**src/rtl/mem_arbiter.sv**
```systemverilog
// Arbitrates one single-port synchronous RAM between the fetch and load/store ports.
// Data requests win conflicts, but only for a bounded burst, so fetch is never starved.
module mem_arbiter #(
  parameter int ADDR_W         = 32,
  parameter int DATA_W         = 32,
  parameter int MAX_DATA_BURST = 4
) (
  input  logic                clk,
  input  logic                reset,
  input  logic                i_req,
  input  logic [ADDR_W-1:0]   i_addr,
  output logic                i_gnt,
  output logic                i_rvalid,
  output logic [DATA_W-1:0]   i_rdata,
  input  logic                d_req,
  input  logic [ADDR_W-1:0]   d_addr,
  input  logic [DATA_W/8-1:0] d_we,
  input  logic [DATA_W-1:0]   d_wdata,
  output logic                d_gnt,
  output logic                d_rvalid,
  output logic [DATA_W-1:0]   d_rdata,
  output logic [ADDR_W-1:0]   mem_addr,
  output logic [DATA_W/8-1:0] mem_write,
  output logic [DATA_W-1:0]   mem_wdata,
  input  logic [DATA_W-1:0]   mem_rdata,
  output logic [31:0]         fetch_stalls
);

  localparam int                BW        = $clog2(MAX_DATA_BURST + 1);
  localparam logic [BW-1:0]     BURST_MAX = BW'(MAX_DATA_BURST);

  typedef enum logic [1:0] {
    OWN_NONE = 2'd0,
    OWN_I    = 2'd1,
    OWN_D    = 2'd2
  } owner_e;

  owner_e        owner_q, owner_d;
  logic [BW-1:0] burst_q, burst_d;
  logic [31:0]   stalls_q, stalls_d;
  logic          burst_full;

  // Grant decision, memory drive and next-state for the issue pipeline.
  always_comb begin
    burst_full = (burst_q == BURST_MAX);
    i_gnt      = !reset && i_req && (!d_req || burst_full);
    d_gnt      = !reset && d_req && !(i_req && burst_full);

    mem_wdata  = d_wdata;
    if (i_gnt) begin
      mem_addr  = i_addr;
      mem_write = '0;
    end else if (d_gnt) begin
      mem_addr  = d_addr;
      mem_write = d_we;
    end else begin
      mem_addr  = '0;
      mem_write = '0;
    end

    // Burst count only tracks data grants taken while fetch is waiting.
    if (!i_req || i_gnt) begin
      burst_d = '0;
    end else if (d_gnt && !burst_full) begin
      burst_d = burst_q + 1'b1;
    end else begin
      burst_d = burst_q;
    end

    if (i_gnt) begin
      owner_d = OWN_I;
    end else if (d_gnt && (d_we == '0)) begin
      owner_d = OWN_D;
    end else begin
      owner_d = OWN_NONE;
    end

    if (i_req && !i_gnt) begin
      stalls_d = stalls_q + 32'd1;
    end else begin
      stalls_d = stalls_q;
    end
  end

  // Issue/response state; reset drops any in-flight read response.
  always_ff @(posedge clk or posedge reset) begin
    if (reset) begin
      owner_q  <= OWN_NONE;
      burst_q  <= '0;
      stalls_q <= 32'd0;
    end else begin
      owner_q  <= owner_d;
      burst_q  <= burst_d;
      stalls_q <= stalls_d;
    end
  end

  assign i_rvalid     = (owner_q == OWN_I);
  assign d_rvalid     = (owner_q == OWN_D);
  assign i_rdata      = mem_rdata;
  assign d_rdata      = mem_rdata;
  assign fetch_stalls = stalls_q;

endmodule
```
**config.mk**
```make
export PLATFORM = asap7
export DESIGN_NAME = mem_arbiter
export DESIGN_NICKNAME = d
export VERILOG_FILES = /design/src/rtl/mem_arbiter.sv
export SDC_FILE = /design/constraint.sdc
export NUM_CORES = 1
export LEC_CHECK = 0
export BUFFER_PORTS_ARGS = -buffer_cell BUFx3_ASAP7_75t_R
export CORE_AREA = 1 1 11.3 11.5
export CORNER = TC
export DETAILED_ROUTE_END_ITERATION = 8
export DIE_AREA = 0 0 12.3 12.5
export GPL_TIMING_DRIVEN = 0
export PLACE_DENSITY = 0.82
export SETUP_SLACK_MARGIN = 10.0
export SYNTH_ARGS = -nofsm -noshare
export SYNTH_HDL_FRONTEND = slang
export SYNTH_SLANG_ARGS = --single-unit
```
**constraint.sdc**
```tcl
# times in ps, capacitances in fF
create_clock -name clk -period 470 [get_ports clk]
set_input_delay 23.5 -clock clk [delete_from_list [all_inputs] [get_ports clk]]
set_output_delay 23.5 -clock clk [all_outputs]
set_load 2 [all_outputs]
```
==> results of run 1 <==
worst max-delay path: cells and delay by family, from the launching register on:
kind	cells	cell delay (ps)
AOI/OAI and AO/OA	1	33
buffers and inverters	4	113
DFF	1	71
and+or+nand+nor	3	67
registers in the layout (all words and copies together), names as in the netlist:
register / cells
burst_q: 3
fetch_stalls: 32
owner_q: 2
worst max path at each step:
| stage | from | endpoint | slack [ps] | cells past startpoint |
|---|---|---|---|---|
| 2_1_floorplan | reset | fetch_stalls[15] | 114 | 5 |
| 3_3_place_gp | reset | fetch_stalls[15] | 40 | 6 |
| 3_5_place_dp | fetch_stalls[5] | fetch_stalls[27] | 157 | 6 |
| 4_1_cts | burst_q[2] | mem_addr[25] | 106 | 8 |
| 5_1_grt | burst_q[2] | mem_addr[25] | 89 | 8 |
| 6_report | burst_q[2] | mem_addr[25] | 108 | 8 |
cells in the final DEF (no fill, tap or decap):
cell         netlist  final
BUFx3              0    239
BUFx2            104    115
INVx1             40     39
DFFASRHQNx1       37     37
TIEHIx1            1     37
AO22x1            32     32
OR4x1             25     25
XNOR2x2           19     19
OR3x1             12     12
AND2x2            12     12
XNOR2x1           10     10
OR5x1              5      5
OR2x2              4      4
AO21x1             4      4
OR3x2              3      3
AND4x1             3      3
NOR2x1             3      3
AND3x1             3      3
OAI21x1            3      3
AO211x2            2      2
NAND2x1            2      2
INVx3              0      2
OR4x2              1      1
BUFx6f             1      1
INVx2              0      1
AO31x2             1      1
AOI21x1            1      1
BUFx10             0      1
BUFx16f            0      1
power by group through the flow:
stage	registers, mW	clock network (mW)	logic, mW
6_report	0.114	0.0541	0.160
3_5_place_dp	0.117	0	0.160
3_3_place_gp	0.116	0	0.158
5_1_grt	0.116	0.0578	0.167
4_1_cts	0.114	0.0551	0.161
2_1_floorplan	0.114	0	0.0880
logic make-up (layout without fill, tap and decap cells):
logic type / count (synthesis) / in the layout / synth area share (%)
AO/OA/AOI/OAI: 43 / 43 / 13.9
XOR/XNOR: 29 / 29 / 11.7
flip-flops: 37 / 37 / 34.1
other: 1 / 37 / 0.106
AND/OR/NAND/NOR: 73 / 73 / 17.1
buffers and inverters: 145 / 399 / 23.1
metal layers:
| metal | GRT usage [%] | part of all wire [%] | vias up |
|---|---|---|---|
| M7 | 0 | 0 | - |
| M4 | 4.71 | 15 | 166 |
| M1 | - | - | 1532 |
| M6 | 0 | 0 | 0 |
| M5 | 5.31 | 13 | 0 |
| M2 | 19.9 | 32 | 2014 |
| M3 | 18.0 | 41 | 433 |
stage by stage:
stage	setup slack (ps)	utilization (%)	power (mW)
floorplan	114	-	0.202
global placement	39.9	62.5	0.274
detailed placement	157	62.8	0.277
CTS	106	63.8	0.331
global route	89.0	63.9	0.340
finish	108	63.9	0.329
final cells by class:
class	count	share of cell area [%]
well taps	76	3.30
tie cells	37	2.41
flip-flops and latches	37	20.9
clock inverters	2	0.217
inverters	40	2.62
multi-input cells	145	26.1
clock buffers	6	0.845
repair buffers	246	32.2
plain buffers	105	11.5
==> flow_summary.toml, run 1 <==
[run_status]
status = "complete, no violations"

[detailed_routing]
routed_wirelength_mm = 1.30
wl_m4_um = 190
postRouteAntennaNets = 0
wl_m2_um = 416
route.m3.wl_um = 534
vias = 4145
drtIter0Drc = 101
dr.pass1.iters = 2
drc = 0
via_per_inst = 5.97
avgRoutedWirePerCell_um = 1.88

[clock_tree]
root_buffer = "BUFx2"
clockBufferDepth = 2
clk_latency_ps = 54
cts_tree = "built"
ctsResizeCount = 0
numCtsBuffers = 5
clock_sinks = 37
cts.htree.levels = 2
cts.clk_slew.worst_paths_ps = 37
holdBufCountCts = 5
post-cts-setup-buffers = 0

[power]
p_per_area_nw_per_um2 = 4890
p_comb_share_pct = 48.7
clockPowerShare_pct = 16.5
swShare_pct = 35.7
power.switching_mw = 0.117
power_frac_seq_pct = 34.8
p_int_mw = 0.211
p_leak_nw = 56.5
vdd.ir_drop.worst_uv = 1750

[final_layout]
multiInputGateArea_um2 = 17.5
layout-drive-gt1-share_pct = 65.0
instances_no_fill = 694
final_nets = 753
regArea_um2 = 14.0
antennaDiodeCount = 0
fill_cells = 547
postLayoutCellArea_um2 = 67.3
area_growth_syn_to_layout_pct = 63.8

[global_routing]
grt_pass1_wl_mm = 1.94
grt_usage_pct = 9.68
grt_max_degree = 34
first_global_vias = 4086
grt_overflow = 0

[sta]
fmax_mhz = 2760
finClkSkew_ps = 5.01
whs_ps = 11.8
fin_crit_sh_pct = 77.1
rsz0062_at_grt = "no"
tns_ps = 0
finalHoldViolCount = 0
tightestPinTransition_ps = 63.7
report.final.slew_viol_count = 0
setup_viol = 0
slew_headroom_pct = 80.1
period_minus_slack_ps = 363

[synth]
synthCells = 328
yosysUniqueCellTypes = 24
syn_area_um2 = 41.1
async_reset_ff_share_pct = 100
synth.top_cell.area_share_pct = 34.1
synth_area_leader_cell = "DFFASRHQNx1"
synth_seq_cells = 37
synthTopCellsByArea = "DFFASRHQNx1, BUFx2, AO22x1"
ys_warn_count = 1
yosys-top-cells-count = "BUFx2, INVx1, DFFASRHQNx1"
yosysMostFrequentCell = "BUFx2"
ys.flop_type = "DFFASRHQNx1"
synth-seq-area-share_pct = 34.1
synth.avg_cell_area_um2 = 0.125

[floorplan]
start_util_pct = 39.0
rows = 38
die_x_um = 12.3
die_y_um = 12.5
ios = 304
core-area_um2 = 105
dieArea_um2 = 154

[setup_path]
cp-end-kind = "primary output"
crit_required_ps = 447
r2r_slack_ps = 153
r2r_cells = 6
crit_type = "reg -> out"
cp_data_arrival_time_ps = 339
worstReg2RegEnd = "fetch_stalls[16]"
slowest_delay_ps = 71
crit_fanout = 10
crit_top_cell = "BUFx2"
rr_startpoint = "fetch_stalls[5]"
start_kind = "flip-flop"
path_cells = "INVx1 > NAND2x1 > OR3x1 > AND3x1 > BUFx2 > BUFx2 > AO22x1 > BUFx3"
slowest_stage = "DFFASRHQNx1"

[worst_hold_path]
hold_class = "in -> async"

[placed_design]
detailed_place_hpwl_mm = 1.15
routabilityCongestion = 0.538
place.port_buffers = 239
dp.cells = 680
placed_area_um2 = 66.1

[flow_run]
cap_violations = 0
No activity file was read; power rests on OpenSTA's default activity.
==> inputs of run 2 (changes only) <==
--- a/config.mk
+++ b/config.mk
@@ -5,13 +5,14 @@
 export SDC_FILE = /design/constraint.sdc
 export NUM_CORES = 1
 export LEC_CHECK = 0
+export ABC_AREA = 1
 export BUFFER_PORTS_ARGS = -buffer_cell BUFx3_ASAP7_75t_R
-export CORE_AREA = 1 1 11.3 11.5
+export CORE_AREA = 1 1 12.8 13
 export CORNER = TC
 export DETAILED_ROUTE_END_ITERATION = 8
-export DIE_AREA = 0 0 12.3 12.5
+export DIE_AREA = 0 0 13.8 14
 export GPL_TIMING_DRIVEN = 0
-export PLACE_DENSITY = 0.82
+export PLACE_DENSITY = 0.78
 export SETUP_SLACK_MARGIN = 10.0
 export SYNTH_ARGS = -nofsm -noshare
 export SYNTH_HDL_FRONTEND = slang
==> constraint.sdc (replaced) <==
# times in ps, capacitances in fF
create_clock -name clk -period 320 [get_ports clk]
set_input_delay 16 -clock clk [delete_from_list [all_inputs] [get_ports clk]]
set_output_delay 16 -clock clk [all_outputs]
set_load 2 [all_outputs]
==> flow_summary.toml, run 2 <==
[sta]
report.final.slew_viol_count = 0
period_minus_slack_ps = 318
slew_headroom_pct = 60.4
fin_crit_sh_pct = 99.4
setup_viol = 0
finalHoldViolCount = 0
tightestPinTransition_ps = 127
rsz0062_at_grt = "yes"
fmax_mhz = 3140
finClkSkew_ps = 3.99
fin_ws_ps = 1.79

[synth]
synth.top_cell.area_share_pct = 26.6
synth_xor_area_share_pct = 7.97
synthSimpleGateAreaFrac_pct = 28.2
yosysMostFrequentCell = "INVx1"
synth_comb_area_leader = "simple AND/OR/NAND/NOR gates"
async_reset_ff_share_pct = 100
yosysUniqueCellTypes = 29
yosys-top-cells-count = "INVx1, BUFx2, NOR2x1"
synth-seq-area-share_pct = 26.6
synth_seq_cells = 37
ys.flop_type = "DFFASRHQNx1"
synth_area_leader_cell = "DFFASRHQNx1"
ys_warn_count = 1
syn_area_um2 = 52.7
synthTopCellsByArea = "DFFASRHQNx1, BUFx2, NOR2x1"
synth_compound_area_share_pct = 11.9
synthAdderAreaFrac_pct = 0
synthCells = 478
synth.avg_cell_area_um2 = 0.110

[placed_design]
dp_slack_ps = 44.7
placed_area_um2 = 78.0
place.port_buffers = 239
detailed_place_hpwl_mm = 1.25
routabilityCongestion = 0.591
dp.cells = 843

[power]
p_leak_nw = 69.0
p_per_area_nw_per_um2 = 7210
vdd.ir_drop.worst_uv = 2550

[setup_path]
slowest_delay_ps = 76
r2r_cells = 7
cp-end-kind = "primary output"
crit_required_ps = 304
crit_type = "reg -> out"
path_cells = "AND2x4 > NAND2x2 > NOR2x1 > OR3x1 > BUFx6f > BUFx12f > OAI22x1 > BUFx3"
r2r_slack_ps = 41
start_kind = "flip-flop"
worst-path-buf-inv = 3
crit_family = "simple AND/OR/NAND/NOR gates"
slowest_stage = "DFFASRHQNx1"
path_depth = 8
cp_data_arrival_time_ps = 302
crit_fanout = 10

[floorplan]
rows = 44
ios = 304
core-area_um2 = 140
die_y_um = 14
dieArea_um2 = 193
die_x_um = 13.8
start_util_pct = 37.7

[final_layout]
final_common_cell = "BUFx3"
area_growth_syn_to_layout_pct = 52.5
antennaDiodeCount = 0
postLayoutCellArea_um2 = 80.4
instances_no_fill = 862
final_cell_mix = "BUFx3, INVx1, BUFx2"
final_nets = 909
largest_reg_flops = 32
layout-drive-gt1-share_pct = 54.7

[worst_hold_path]
hold_class = "in -> reg"
min_path_cells = 4

[detailed_routing]
via_per_inst = 5.43
dr.pass1.iters = 4
drc = 0
avgRoutedWirePerCell_um = 1.65
postRouteAntennaNets = 0
vias = 4680
routed_wirelength_mm = 1.42
drtIter0Drc = 105

[clock_tree]
numCtsBuffers = 5
cts.htree.levels = 2
cts_tree = "built"
root_buffer = "BUFx4"
clk_latency_ps = 56
clock_sinks = 37
cts.clk_slew.worst_paths_ps = 23
clockBufferDepth = 2

[global_routing]
grt_pass1_wl_mm = 2.20
grt_overflow = 0
first_global_vias = 4528
grt_max_degree = 15
grt_usage_pct = 8.83

[flow_run]
cap_violations = 0

[run_status]
status = "complete, no violations"
-- run 2: changes by cell type in the layout (fill, tap and decap cells not counted), sizes merged, moves of 29 or more --
cell,before,now
NOR2,3,64
NAND2,2,47
OAI22,0,32
XNOR2,29,0
AO22,32,0
INV,42,117
-- run 2: timing repair --
item / in CTS / in global routing
resized for setup: 8 / 0
setup buffers: 6 / 0
endpoints found under the setup margin: 34 / 36
hold endpoints to repair: 13 / 0
hold buffers: 5 / 0
pin swaps: 1 / 1
-- run 2: path summary, 6_finish.rpt --
kind,start,endpoint
worst max-delay path,burst_q[1],mem_addr[5]
worst min-delay path,d_req,owner_q[0]
worst max register to register,burst_q[1],fetch_stalls[19]
worst min register to register,fetch_stalls[3],fetch_stalls[3]
max in group asynchronous,reset,fetch_stalls[13]
min in group asynchronous,reset,fetch_stalls[0]
-- run 2: cell type report --
cell class | count | area [µm²]
multi-input combinational | 219 | 25.4
clock inverter | 1 | 0.0729
buffer | 105 | 8.60
inverter | 116 | 5.15
timing repair buffer | 252 | 22.2
clock buffer | 7 | 0.758
sequential | 37 | 14.0
tie | 37 | 1.62
tap | 88 | 2.57
fill | 795 | 59.5
-- run 2: where the power goes --
group	switching, mW	internal, mW
logic	0.158	0.159
clock network	0.0458	0.0430
registers	0.0351	0.138
total	0.239	0.340
-- run 2: per-stage QoR --
stage	hold slack (ps)	TNS [ps]	utilization, %	total power, mW
after floorplan	28.1	0	-	0.376
after global placement	45.7	-703	55.6	0.489
after detailed placement	45.5	0	55.8	0.491
after CTS	1.64	0	57.5	0.584
after global routing	2.01	-173	57.5	0.604
final	1.55	0	57.5	0.580
-- run 2: cell families after synthesis --
logic type / Yosys count
compound gates: 46
xor+xnor: 26
buf+inv: 221
flops: 37
other cells: 1
simple gates: 147
-- run 2: worst min-delay path: cells and delay by family --
family / cells / cell delay (ps)
buf+inv: 2 / 26
simple gates: 1 / 19
compound gates: 1 / 11
-- run 2: routing by layer --
layer	vias up	global-route usage (%)	routed length (µm)
M1	1864	-	-
M2	2273	19.1	506
M3	392	16.0	578
M4	151	4.76	207
M5	0	3.79	129
M6	0	0	0
M7	-	0	0
==> inputs of run 3 (changes only) <==
--- a/config.mk
+++ b/config.mk
@@ -5,14 +5,13 @@
 export SDC_FILE = /design/constraint.sdc
 export NUM_CORES = 1
 export LEC_CHECK = 0
-export ABC_AREA = 1
 export BUFFER_PORTS_ARGS = -buffer_cell BUFx3_ASAP7_75t_R
-export CORE_AREA = 1 1 12.8 13
+export CORE_AREA = 1 1 11.8 12
 export CORNER = TC
 export DETAILED_ROUTE_END_ITERATION = 8
-export DIE_AREA = 0 0 13.8 14
+export DIE_AREA = 0 0 12.8 13
 export GPL_TIMING_DRIVEN = 0
-export PLACE_DENSITY = 0.78
+export PLACE_DENSITY = 0.79
 export SETUP_SLACK_MARGIN = 10.0
 export SYNTH_ARGS = -nofsm -noshare
 export SYNTH_HDL_FRONTEND = slang
==> flow_summary.toml, run 3 (synthesis gave the netlist of run 1 again) <==
[detailed_routing]
via_per_inst = 5.91
drtIter0Drc = 25
vias = 4201
dr.pass1.iters = 3
postRouteAntennaNets = 0
avgRoutedWirePerCell_um = 2.00
routed_wirelength_mm = 1.42
drc = 0

[clock_tree]
clockBufferDepth = 2
root_buffer = "BUFx4"
clock_sinks = 37
cts.htree.levels = 2
cts.clk_slew.worst_paths_ps = 23
cts_tree = "built"
clk_latency_ps = 55
numCtsBuffers = 5

[floorplan]
ios = 304
rows = 40
dieArea_um2 = 166
start_util_pct = 35.4
die_y_um = 13
die_x_um = 12.8
core-area_um2 = 116

[sta]
whs_ps = 0.487
rsz0062_at_grt = "yes"
slew_headroom_pct = 36.4
tns_ps = 0
fmax_mhz = 3240
report.final.slew_viol_count = 0
fin_crit_sh_pct = 96.6
period_minus_slack_ps = 309
tightestPinTransition_ps = 203
finalHoldViolCount = 0
fin_ws_ps = 11.0
finClkSkew_ps = 3.15
setup_viol = 0

[setup_path]
crit_top_cell = "BUFx6f"
worst-path-buf-inv = 4
slowest_delay_ps = 68
crit_type = "reg -> out"
cp_data_arrival_time_ps = 293
start_kind = "flip-flop"
slowest_stage = "DFFASRHQNx1"
cp-end-kind = "primary output"
rr_startpoint = "fetch_stalls[0]"
worstReg2RegEnd = "fetch_stalls[24]"
crit_required_ps = 304
r2r_slack_ps = 17
r2r_cells = 5
crit_fanout = 7
crit_family = "buffers and inverters"
path_cells = "INVx2 > NAND2x1 > OR3x1 > AND3x1 > BUFx6f > BUFx6f > AO22x1 > BUFx3"

[power]
p_per_area_nw_per_um2 = 7230
power.switching_mw = 0.175
power_frac_seq_pct = 32.4
swShare_pct = 34.3
vdd.ir_drop.worst_uv = 2490
clockPowerShare_pct = 17.5
p_int_mw = 0.335
p_leak_nw = 64.0
p_total_mw = 0.510
p_comb_share_pct = 50.1

[final_layout]
area_growth_syn_to_layout_pct = 71.8
instances_no_fill = 711
final_common_cell = "BUFx3"
postLayoutCellArea_um2 = 70.6
antennaDiodeCount = 0
final_cell_mix = "BUFx3, BUFx2, INVx1"
final_nets = 766
layout-drive-gt1-share_pct = 69.1
post-route-util_pct = 60.8
largest_reg_flops = 32

[placed_design]
placed_area_um2 = 65.9
dp_slack_ps = -9.55
routabilityCongestion = 0.529
place.port_buffers = 239
detailed_place_hpwl_mm = 1.20
dp.cells = 683

[global_routing]
grt_pass1_wl_mm = 2.08
grt_overflow = 0
grt_usage_pct = 9.66
grt_max_degree = 46
first_global_vias = 4157

[run_status]
status = "complete, no violations"

[worst_hold_path]
hold_class = "in -> async"

[flow_run]
cap_violations = 0
==> run 3: cell count changes in the layout (fill, tap and decap cells not counted), moves of 23 or more <==
cell     delta
BUFx6f     +23
INVx1      -73
NAND2x1    -36
NOR2x1     -56
OAI22x1    -32
OR4x1      +24
XOR2x2     -24
==> run 3: area by class of cell <==
cell class / instances / area, µm²
tap: 80 / 2.33
multi-input combinational: 145 / 17.9
sequential: 37 / 14.0
fill: 605 / 45.5
buffer: 105 / 8.16
tie: 37 / 1.62
timing repair buffer: 259 / 23.9
clock buffer: 7 / 0.758
clock inverter: 1 / 0.0729
inverter: 40 / 1.78
==> run 3: repair_timing <==
item / CTS / global route
endpoints found under the setup margin: 46 / 33
hold buffers: 5 / 0
pin swaps: 4 / 19
setup buffers: 9 / 4
hold endpoints to repair: 4 / 0
resized for setup: 22 / 43
cloned: 2 / 0
==> run 3: metal layers <==
layer,GRT usage (%),vias to the layer above,routed length (µm)
M2,18.6,2066,432
M7,0,-,0
M4,5.24,161,209
M5,4.34,0,143
M3,19.4,416,635
M1,-,1558,-
M6,0,0,0
==> run 3: worst max-delay path by stage <==
stage                    start                to  slack [ps]  cells after the start
2_1_floorplan  fetch_stalls[5]  fetch_stalls[27]          18                      6
3_5_place_dp             reset  fetch_stalls[30]         -10                      6
6_report            burst_q[2]       mem_addr[0]          11                      8
4_1_cts             burst_q[2]       mem_addr[5]          12                      8
5_1_grt             burst_q[2]      mem_addr[10]       -0.07                      8
3_3_place_gp             reset  fetch_stalls[15]          -5                      6
==> run 3: power by group through the flow <==
stage | clock [mW] | combinational [mW] | sequential, mW
6_report | 0.0894 | 0.256 | 0.165
5_1_grt | 0.0950 | 0.267 | 0.167
4_1_cts | 0.0905 | 0.245 | 0.166
3_5_place_dp | 0 | 0.235 | 0.171
3_3_place_gp | 0 | 0.232 | 0.170
2_1_floorplan | 0 | 0.129 | 0.167
